===== src/rtl/pipe_skid_stage.sv =====
// pipe_skid_stage: valid/ready pipeline register with a 2-entry skid buffer, flush-to-NOP and occupancy
module pipe_skid_stage #(
    parameter int DATA_W = 96,
    parameter logic [DATA_W-1:0] NOP_VALUE = {DATA_W{1'b0}}
) (
    input  logic              clk,
    input  logic              reset,
    input  logic              flush,
    input  logic              in_valid,
    output logic              in_ready,
    input  logic [DATA_W-1:0] in_data,
    output logic              out_valid,
    input  logic              out_ready,
    output logic [DATA_W-1:0] out_data,
    output logic [1:0]        occupancy
);
    localparam logic [1:0] EMPTY = 2'd0;
    localparam logic [1:0] ONE   = 2'd1;
    localparam logic [1:0] FULL  = 2'd2;

    logic [1:0]        r_state;
    logic [DATA_W-1:0] r_main;
    logic [DATA_W-1:0] r_skid;
    logic              w_in_fire;
    logic              w_out_fire;

    // in_ready is decoded from r_state alone so out_ready never reaches it combinationally
    assign in_ready   = r_state != FULL;
    assign out_valid  = r_state != EMPTY;
    assign out_data   = out_valid ? r_main : NOP_VALUE;
    assign occupancy  = r_state;
    assign w_in_fire  = in_valid && in_ready;
    assign w_out_fire = out_valid && out_ready;

    always_ff @(posedge clk) begin
        if (reset || flush) begin
            r_state <= EMPTY;
            r_main  <= NOP_VALUE;
            r_skid  <= NOP_VALUE;
        end else if (r_state == EMPTY) begin
            if (w_in_fire) begin
                r_state <= ONE;
                r_main  <= in_data;
            end
        end else if (r_state == ONE) begin
            if (w_in_fire && !w_out_fire) begin
                r_state <= FULL;
                r_skid  <= in_data;
            end else if (w_in_fire) begin
                r_main  <= in_data;
            end else if (w_out_fire) begin
                r_state <= EMPTY;
                r_main  <= NOP_VALUE;
            end
        end else if (w_out_fire) begin
            r_state <= ONE;
            r_main  <= r_skid;
            r_skid  <= NOP_VALUE;
        end
    end
endmodule


===== config.mk =====
export PLATFORM = asap7
export DESIGN_NAME = pipe_skid_stage
export DESIGN_NICKNAME = d
export VERILOG_FILES = /design/src/rtl/pipe_skid_stage.sv
export SDC_FILE = /design/constraint.sdc
export NUM_CORES = 1
export LEC_CHECK = 0
export ABC_AREA = 1
export BUFFER_PORTS_ARGS = -buffer_cell BUFx2_ASAP7_75t_R
export CAP_MARGIN = 20
export CORE_UTILIZATION = 35
export CORNER = BC
export DETAILED_ROUTE_END_ITERATION = 10
export GPL_ROUTABILITY_DRIVEN = 0
export PLACE_DENSITY = 0.53
export SLEW_MARGIN = 20
export SYNTH_ARGS = -nofsm -noshare
export SYNTH_HDL_FRONTEND = slang
export SYNTH_SLANG_ARGS = --single-unit

===== constraint.sdc =====
# times in ps, capacitances in fF
create_clock -name clk -period 200 [get_ports clk]
set_input_delay 20 -clock clk [delete_from_list [all_inputs] [get_ports clk]]
set_output_delay 20 -clock clk [all_outputs]
set_load 2 [all_outputs]

==> flow_summary.ini, run 1 <==
[layout]
synthToLayoutAreaGrowth_pct = 30.02
num_antenna_cells = 0
nets = 1899
finalCoreUtilization_pct = 46.36
drive_above_1_share_pct = 41.19

[timing]
worst_slew_pin_slew_ps = 131.9
slew_violations = 0
holdWs_ps = 3.041
hold_violations = 0
fin_crit_ps = 225.1
rsz0062_at_grt = true
fin_skew_ps = 5.136
relSlewSlack_pct = 58.78
fin_ws_ps = -25.06
timing.fmax_mhz = 4443
setup_viol = 106
timing.final.crit_share_pct = 112.5

[worst_setup_path]
crit_type = flop to output port
startpoint_type = flop
cp-end-kind = output port
critPathMaxStageDelay_ps = 49
cp.buffers_inverters = 4
r2r-start = occupancy[1]$_SDFFE_PP0P_
cpMaxStageDelayCell = DFFHQNx3
required_ps = 180
crit_chain = BUFx6f, NAND2x2, BUFx6f, BUFx12f, AND2x2, BUFx3
critPathTopFamily = buffers and inverters
reg2reg_slack_ps = -3
cp_max_fo = 17
crit_arrival_ps = 205
reg2regPathDepth = 9
rr_endpoint = r_main[72]$_SDFFE_PP0P_
crit_top_cell = BUFx6f

[die]
num_rows = 78
core-area_sq_um = 449.2
die_w_um = 23.39
initial_core_util_pct = 35.66
ios = 201
dieArea_sq_um = 547.2
die_h_um = 23.39

[synth]
syn_area_sq_um = 160.2
synth_comb_area_leader = compound AO/OA/AOI/OAI gates
ys.flop_type = DFFHQNx1
synthTopCellsByArea = DFFHQNx1 35%, NOR2x1 15%, OAI21x1 14%
ys_seq_elements = 194
synthCells = 1383
synth_common_cells = 290 x INVx1, 283 x NOR2x1, 197 x OAI21x1
synth_xor_xnor_area_share_pct = 0
ys_warn_count = 1
synth_top_area_cell = DFFHQNx1
yosysMostFrequentCell = INVx1
yosys.area.top_type_share_pct = 35.31
yosysUniqueCellTypes = 18
synth_compound_area_share_pct = 29.54
avgSynthCellArea_sq_um = 0.1158
synth-simple-area-share_pct = 21.99
ys_seq_area_share_pct = 35.31
async_flop_share_pct = 0
synth-adder-area-share_pct = 0
syn-num-nets = 1484

[placed_design]
placement.io_buffers = 200
dp_hpwl_um = 2547

[clocking]
cts.sinks = 194
cts_tree = built
clock_path_buffers = 2
path_clk_slew_ps = 11
ctsHtreeMaxLevel = 4
insertion_delay_ps = 62
cts.root.buffer_cell = BUFx8
cts_buffers = 17

[grt]
grt.m4_usage_pct = 1.880
grt_pass1_wl_um = 5775
grt_max_degree = 38
grt_pass1_vias = 11660
grt-ovfl-total = 0
grt_util_m3_pct = 16.83
grt.busiest_layer = M2
gr-usage-m2_pct = 17.57
grt_use_total_pct = 8.066

[drt]
antenna_left = 0
drtIter0Drc = 64
via_per_inst = 6.107
num_vias = 12010
drc_errors = 0
drt_wl_total_um = 3674
dr.pass1.iters = 3
wire_per_inst_um = 1.868

[pwr]
max-vdd-ir-drop_mv = 8.185
power_frac_seq_pct = 38.9
power.total_w = 0.003968
p_sw_w = 0.001031
combinationalPowerShare_pct = 17.7
clockPowerShare_pct = 43.4
p_sw_share_pct = 25.98
p_leak_nw = 133.7
p_per_area_mw_per_mm2 = 19050
internal_power_w = 0.002937

[hold_path]
hp-start = in_data[88]
whs_endpoint = r_main[88]$_SDFFE_PP0P_
holdPathStages = 6
hp-class = input pin to flop

[status]
status = complete, but fails checks
failed_checks = negative setup slack

[job]
maxCapViolations = 0
layer usage:
metal / routed length, um / vias up
M3: 1798 / 428
M5: 165 / 0
M1: - / 5081
M4: 185 / 148
M6: 0 / 0
M2: 1525 / 6355
M7: 0 / -
flip-flops by register name, summed over array words and instances (netlist names):
name / cells
r_main: 96
r_skid: 96
occupancy: 2
worst register-to-register path: cells and delay by family (launching register included):
| family | cells | stage delay [ps] |
|---|---|---|
| AO/OA/AOI/OAI | 2 | 33 |
| buffers and inverters | 5 | 85 |
| flip-flops | 1 | 47 |
| AND/OR/NAND/NOR | 2 | 26 |
power by group through the flow:
stage	Combinational, W	Clock, W	Sequential, W
floorplan	0.000447	0	0.00158
CTS	0.000671	0.00175	0.00154
detailed placement	0.000572	0	0.00159
global route	0.000739	0.00179	0.00154
finish	0.000703	0.00172	0.00154
global placement	0.000572	0	0.00159
worst max path at each step:
stage,startpoint,depth (start not counted),to,slack (ps)
2_1_floorplan,occupancy[1]$_SDFFE_PP0P_,8,r_main[31]$_SDFFE_PP0P_,11
3_3_place_gp,occupancy[1]$_SDFFE_PP0P_,7,r_main[77]$_SDFFE_PP0P_,9
3_5_place_dp,occupancy[1]$_SDFFE_PP0P_,7,r_main[40]$_SDFFE_PP0P_,8
4_1_cts,occupancy[1]$_SDFFE_PP0P_,6,out_data[83],-28
5_1_grt,occupancy[1]$_SDFFE_PP0P_,6,out_data[15],-33
6_report,occupancy[1]$_SDFFE_PP0P_,6,out_data[70],-25
through the flow:
| step | cells | setup TNS [ps] | area (sq um) | worst slack [ps] |
|---|---|---|---|---|
| 2_1_floorplan | 1383 | 0 | 160.2 | 11.07 |
| 3_3_place_gp | 1706 | 0 | 179.9 | 8.933 |
| 3_5_place_dp | 1706 | 0 | 179.9 | 8.113 |
| 4_1_cts | 1939 | -2412 | 204.2 | -27.82 |
| 5_1_grt | 1967 | -3106 | 208.3 | -32.75 |
| 6_report | 1967 | -2247 | 208.3 | -25.06 |
cell type report:
class,count,area (sq um)
inverters,293,12.95
multi-input cells,790,82.96
repair inverters,1,0.05832
clock inverters,2,0.2041
well taps,156,4.549
flip-flops and latches,194,56.61
repair buffers,501,43.13
clock buffers,30,7.815
fillers,2329,240.9
cell families after synthesis:
family / count (synthesis)
AO/OA/AOI/OAI: 394
buffers and inverters: 399
flip-flops: 194
AND/OR/NAND/NOR: 396
repair_timing:
item / in CTS / in global routing
cloned: 4 / 7
pin swaps: 1 / 2
hold buffers: 191 / 0
gates resized for setup: 54 / 31
endpoints found under the hold margin: 194 / 0
endpoints found under the setup margin: 97 / 203
setup buffers: 6 / 21
cells in the final DEF, fill, tap and decap left out, drive strengths merged:
cell / Yosys / layout
AND2: 98 / 98
OAI22: 96 / 96
NAND2: 5 / 5
AOI21: 4 / 4
NOR2: 293 / 293
OAI21: 197 / 197
AO21: 1 / 1
INV: 293 / 296
BUF: 106 / 531
DFFHQN: 194 / 194
OA21: 96 / 96
Power figures use the tool's default switching activity.
==> inputs of run 2 (changes only) <==
--- a/config.mk
+++ b/config.mk
@@ -12,7 +12,7 @@
 export CORNER = BC
 export DETAILED_ROUTE_END_ITERATION = 10
 export GPL_ROUTABILITY_DRIVEN = 0
-export PLACE_DENSITY = 0.53
+export PLACE_DENSITY = 0.66
 export SLEW_MARGIN = 20
 export SYNTH_ARGS = -nofsm -noshare
 export SYNTH_HDL_FRONTEND = slang
==> flow_summary.ini, run 2 (synthesis results as in run 1) <==
[placed_design]
dp_hpwl_um = 2560
placement.io_buffers = 200
preCtsSetupSlack_ps = -0.2276

[clocking]
clock_path_buffers = 2
ctsHtreeMaxLevel = 4
cts_buffers = 17
cts.sinks = 194
path_clk_slew_ps = 11
insertion_delay_ps = 63
cts.root.buffer_cell = BUFx8
cts_tree = built

[timing]
relSlewSlack_pct = 69.25
setup_viol = 237
worst_slew_pin_slew_ps = 98.39
timing.final.crit_share_pct = 118.6
hold_violations = 0
fin_ws_ps = -37.29
slew_violations = 0
holdWs_ps = 4.378
fin_crit_ps = 237.3
timing.fmax_mhz = 4214
rsz0062_at_grt = true
fin_tns_setup_ps = -4597
fin_skew_ps = 5.327

[layout]
layout_commonest_cell = BUFx2
fill_cells = 2165
most-common-layout-cells = 295 x BUFx2, 290 x INVx1, 278 x NOR2x1
nets = 1950
num_antenna_cells = 0
drive_above_1_share_pct = 43.06
finalCoreUtilization_pct = 50.74
synthToLayoutAreaGrowth_pct = 42.28

[status]
status = complete, but fails checks
failed_checks = negative setup slack

[drt]
wire_per_inst_um = 2.008
dr.pass1.iters = 4
drtIter0Drc = 133
via_per_inst = 6.195
antenna_left = 0
drt_wl_total_um = 4044
drc_errors = 0
num_vias = 12480

[worst_setup_path]
cp-end-kind = output port
required_ps = 180
cp_max_fo = 18
startpoint_type = flop
crit_arrival_ps = 217
crit_type = flop to output port

[die]
core-area_sq_um = 449.2
dieArea_sq_um = 547.2
ios = 201
die_h_um = 23.39
die_w_um = 23.39
initial_core_util_pct = 35.66
num_rows = 78

[pwr]
p_sw_w = 0.001037
p_leak_nw = 162.7
internal_power_w = 0.002880
max-vdd-ir-drop_mv = 9.780
p_sw_share_pct = 26.47
power.total_w = 0.003917
clockPowerShare_pct = 39.3
power_frac_seq_pct = 39.4
p_per_area_mw_per_mm2 = 17180
combinationalPowerShare_pct = 21.3

[hold_path]
hp-class = input pin to flop

[grt]
grt-ovfl-total = 0
grt_pass1_wl_um = 5742
grt_pass1_vias = 11500
grt_use_total_pct = 8.027
grt_max_degree = 44

[job]
maxCapViolations = 0
## run 2: area by class of cell
class / count / area, sq um / share of cell area [%]
inverter: 293 / 12.96 / 5.687
clock buffer: 25 / 6.663 / 2.923
sequential: 194 / 56.61 / 24.84
timing repair inverter: 1 / 0.1166 / 0.05118
multi-input combinational: 790 / 85.70 / 37.60
tap: 156 / 4.549 / 1.996
clock inverter: 3 / 0.2187 / 0.09596
timing repair buffer: 552 / 61.09 / 26.80
## run 2: timing repair
item | CTS | global route
gates resized for setup | 165 | 306
endpoints found under the hold margin | 194 | 4
pin swaps | 0 | 114
cloned | 8 | 42
setup endpoints to repair | 97 | 287
hold buffers | 188 | 3
setup buffers | 6 | 35
## run 2: final timing paths
kind                             start                      end  slack [ps]  cells past startpoint
max          occupancy[1]$_SDFFE_PP0P_             out_data[66]         -37                      6
min                        in_data[16]  r_skid[16]$_SDFFE_PP0P_           4                      5
max reg2reg  occupancy[1]$_SDFFE_PP0P_  r_main[14]$_SDFFE_PP0P_         -21                     11
min reg2reg    r_skid[83]$_SDFFE_PP0P_  r_main[83]$_SDFFE_PP0P_          45                      3
## run 2: per-stage QoR
step / cells / area [sq um]
floorplan: 1383 / 160.2
detailed placement: 1706 / 179.5
CTS: 1936 / 206.7
finish: 2014 / 227.9
global route: 2014 / 227.9
global placement: 1706 / 179.5
## run 2: power groups by stage
stage	Sequential, W	Combinational (W)	Clock, W
finish	0.00154	0.000833	0.00154
CTS	0.00154	0.000687	0.00156
floorplan	0.00158	0.000447	0
detailed placement	0.00159	0.000567	0
global placement	0.00159	0.000565	0
global route	0.00154	0.000869	0.00161
## run 2: metal layers
metal  share of wire, %  wire, um  global-route usage (%)
M2                   39      1573                   17.43
M3                   52      2087                   16.81
M4                  5.3       215                   1.964
M5                  4.2       168                   2.788
M6                    0         0                       0
M7                    0         0                       0
## run 2: critical path, cell delays in order (launching register included)
cell and delay [ps]:
DFFHQNx3 52, BUFx12f 17, NAND2x2 16, BUFx12f 19
BUFx12f 15, AND2x2 16, BUFx3 13
==> inputs of run 3 (changes only) <==
--- a/config.mk
+++ b/config.mk
@@ -12,6 +12,7 @@
 export CORNER = BC
 export DETAILED_ROUTE_END_ITERATION = 10
 export GPL_ROUTABILITY_DRIVEN = 0
+export MAX_ROUTING_LAYER = M5
 export PLACE_DENSITY = 0.66
 export SLEW_MARGIN = 20
 export SYNTH_ARGS = -nofsm -noshare
==> flow_summary.ini, run 3 (synthesis results as in run 1) <==
[worst_setup_path]
required_ps = 180
reg2reg_slack_ps = -19
r2r-start = occupancy[1]$_SDFFE_PP0P_
crit_type = flop to output port
crit_arrival_ps = 212
cpMaxStageDelayCell = DFFHQNx3
cp_max_fo = 11
critPathMaxStageDelay_ps = 52
crit_end = out_data[38]
startpoint_type = flop
rr_endpoint = r_skid[9]$_SDFFE_PP0P_
reg2regPathDepth = 8
crit_chain = BUFx12f, NAND2x2, BUFx3, BUFx6f, AND2x2, BUFx2
critPathLaunch = occupancy[1]$_SDFFE_PP0P_
cp-end-kind = output port

[timing]
relSlewSlack_pct = 56.59
rsz0062_at_grt = true
slew_violations = 0
fin_skew_ps = 7.942
fin_crit_ps = 232.0
timing.fmax_mhz = 4311
setup_viol = 263
fin_ws_ps = -31.99
worst_slew_pin_slew_ps = 138.9
timing.final.crit_share_pct = 116.0
hold_violations = 0

[clocking]
cts_buffers = 17
cts.sinks = 194
cts.root.buffer_cell = BUFx8
clock_path_buffers = 2
ctsHtreeMaxLevel = 4
path_clk_slew_ps = 13
insertion_delay_ps = 62
cts_tree = built

[die]
core-area_sq_um = 449.2
num_rows = 78
ios = 201
die_h_um = 23.39
die_w_um = 23.39
dieArea_sq_um = 547.2
initial_core_util_pct = 35.66

[drt]
drc_errors = 0
antenna_left = 0
num_vias = 11880
routed-wl-m3_um = 1776
wire_per_inst_um = 1.809
route.m4.wl_um = 169
dr.pass1.iters = 3
drtIter0Drc = 161
drt_wl_total_um = 3548
via_per_inst = 6.060
m2Wirelength_um = 1443

[placed_design]
dp_hpwl_um = 2578
preCtsSetupSlack_ps = 0.5486
placement.io_buffers = 200

[grt]
grt-ovfl-total = 0
grt_use_total_pct = 10.28
grt_pass1_wl_um = 5682
grt_max_degree = 44
grt_pass1_vias = 11530

[layout]
nets = 1893
layout_commonest_cell = BUFx2
synthToLayoutAreaGrowth_pct = 29.64
finalCoreUtilization_pct = 46.23
num_antenna_cells = 0
drive_above_1_share_pct = 41.11
fill_cells = 2250
most-common-layout-cells = 388 x BUFx2, 290 x INVx1, 280 x NOR2x1

[pwr]
power.total_w = 0.003906
p_per_area_mw_per_mm2 = 18810
max-vdd-ir-drop_mv = 9.935
p_leak_nw = 132.9

[hold_path]
hp-class = input pin to flop

[status]
status = complete, but fails checks
failed_checks = negative setup slack

[job]
maxCapViolations = 0
==> run 3: cell types whose count changed in the layout (fill, tap and decap cells not counted), sizes merged <==
cell and change:
INV +3, BUF -56
==> run 3: stage by stage <==
step / std cells / hold WS [ps] / setup TNS, ps / area, sq um
4_1_cts: 1936 / 0.1772 / -4271 / 202.5
6_report: 1961 / 5.093 / -4077 / 207.7
3_3_place_gp: 1706 / 45.46 / 0 / 179.5
5_1_grt: 1961 / 3.615 / -6331 / 207.7
2_1_floorplan: 1383 / 37.10 / 0 / 160.2
3_5_place_dp: 1706 / 45.67 / 0 / 179.5
==> run 3: timing repair <==
action                                  CTS  global route
gates resized for setup                  23            64
pin swaps                                 1             3
hold endpoints to repair                194            12
hold buffers                            188             6
cloned                                    4             5
endpoints found under the setup margin   97           281
setup buffers                             6            15
==> run 3: report_power, final <==
group,leakage [nW],switching [W],internal [W]
Sequential,31.9,0.0000168,0.00153
Combinational,93.5,0.000389,0.000314
Clock,7.50,0.000637,0.00102
==> run 3: layer usage <==
metal | global-route usage (%) | part of all wire, % | vias to the layer above
M6 | - | 0 | 0
M3 | 16.30 | 50 | 440
M1 | - | - | 5069
M7 | - | 0 | -
M5 | 2.643 | 4.5 | 0
M4 | 1.824 | 4.8 | 145
M2 | 17.61 | 41 | 6229
==> run 3: worst min-delay path by stage <==
stage / from / to / slack, ps / cells after the start
floorplan: in_data[0] / r_skid[0]$_SDFFE_PP0P_ / 37 / 3
global placement: r_main[9]$_SDFFE_PP0P_ / r_main[9]$_SDFFE_PP0P_ / 45 / 3
detailed placement: r_main[58]$_SDFFE_PP0P_ / r_main[58]$_SDFFE_PP0P_ / 46 / 3
CTS: in_data[13] / r_skid[13]$_SDFFE_PP0P_ / 0.2 / 5
global route: in_data[28] / r_skid[28]$_SDFFE_PP0P_ / 4 / 6
finish: in_data[12] / r_main[12]$_SDFFE_PP0P_ / 5 / 7
==> run 3: area by class of cell <==
cell class	count	area [sq um]	share of cell area (%)
inverters	293	12.93	6.228
clock buffers	25	6.984	3.363
flip-flops and latches	194	56.60	27.26
clock inverters	7	0.6853	0.3300
repair buffers	496	42.95	20.68
well taps	156	4.549	2.191
multi-input cells	790	82.96	39.95
==> run 3: critical path, delay by kind of cell (launching register included) <==
| family | cells | cell delay [ps] |
|---|---|---|
| buf+inv | 4 | 67 |
| flops | 1 | 52 |
| simple gates | 2 | 25 |
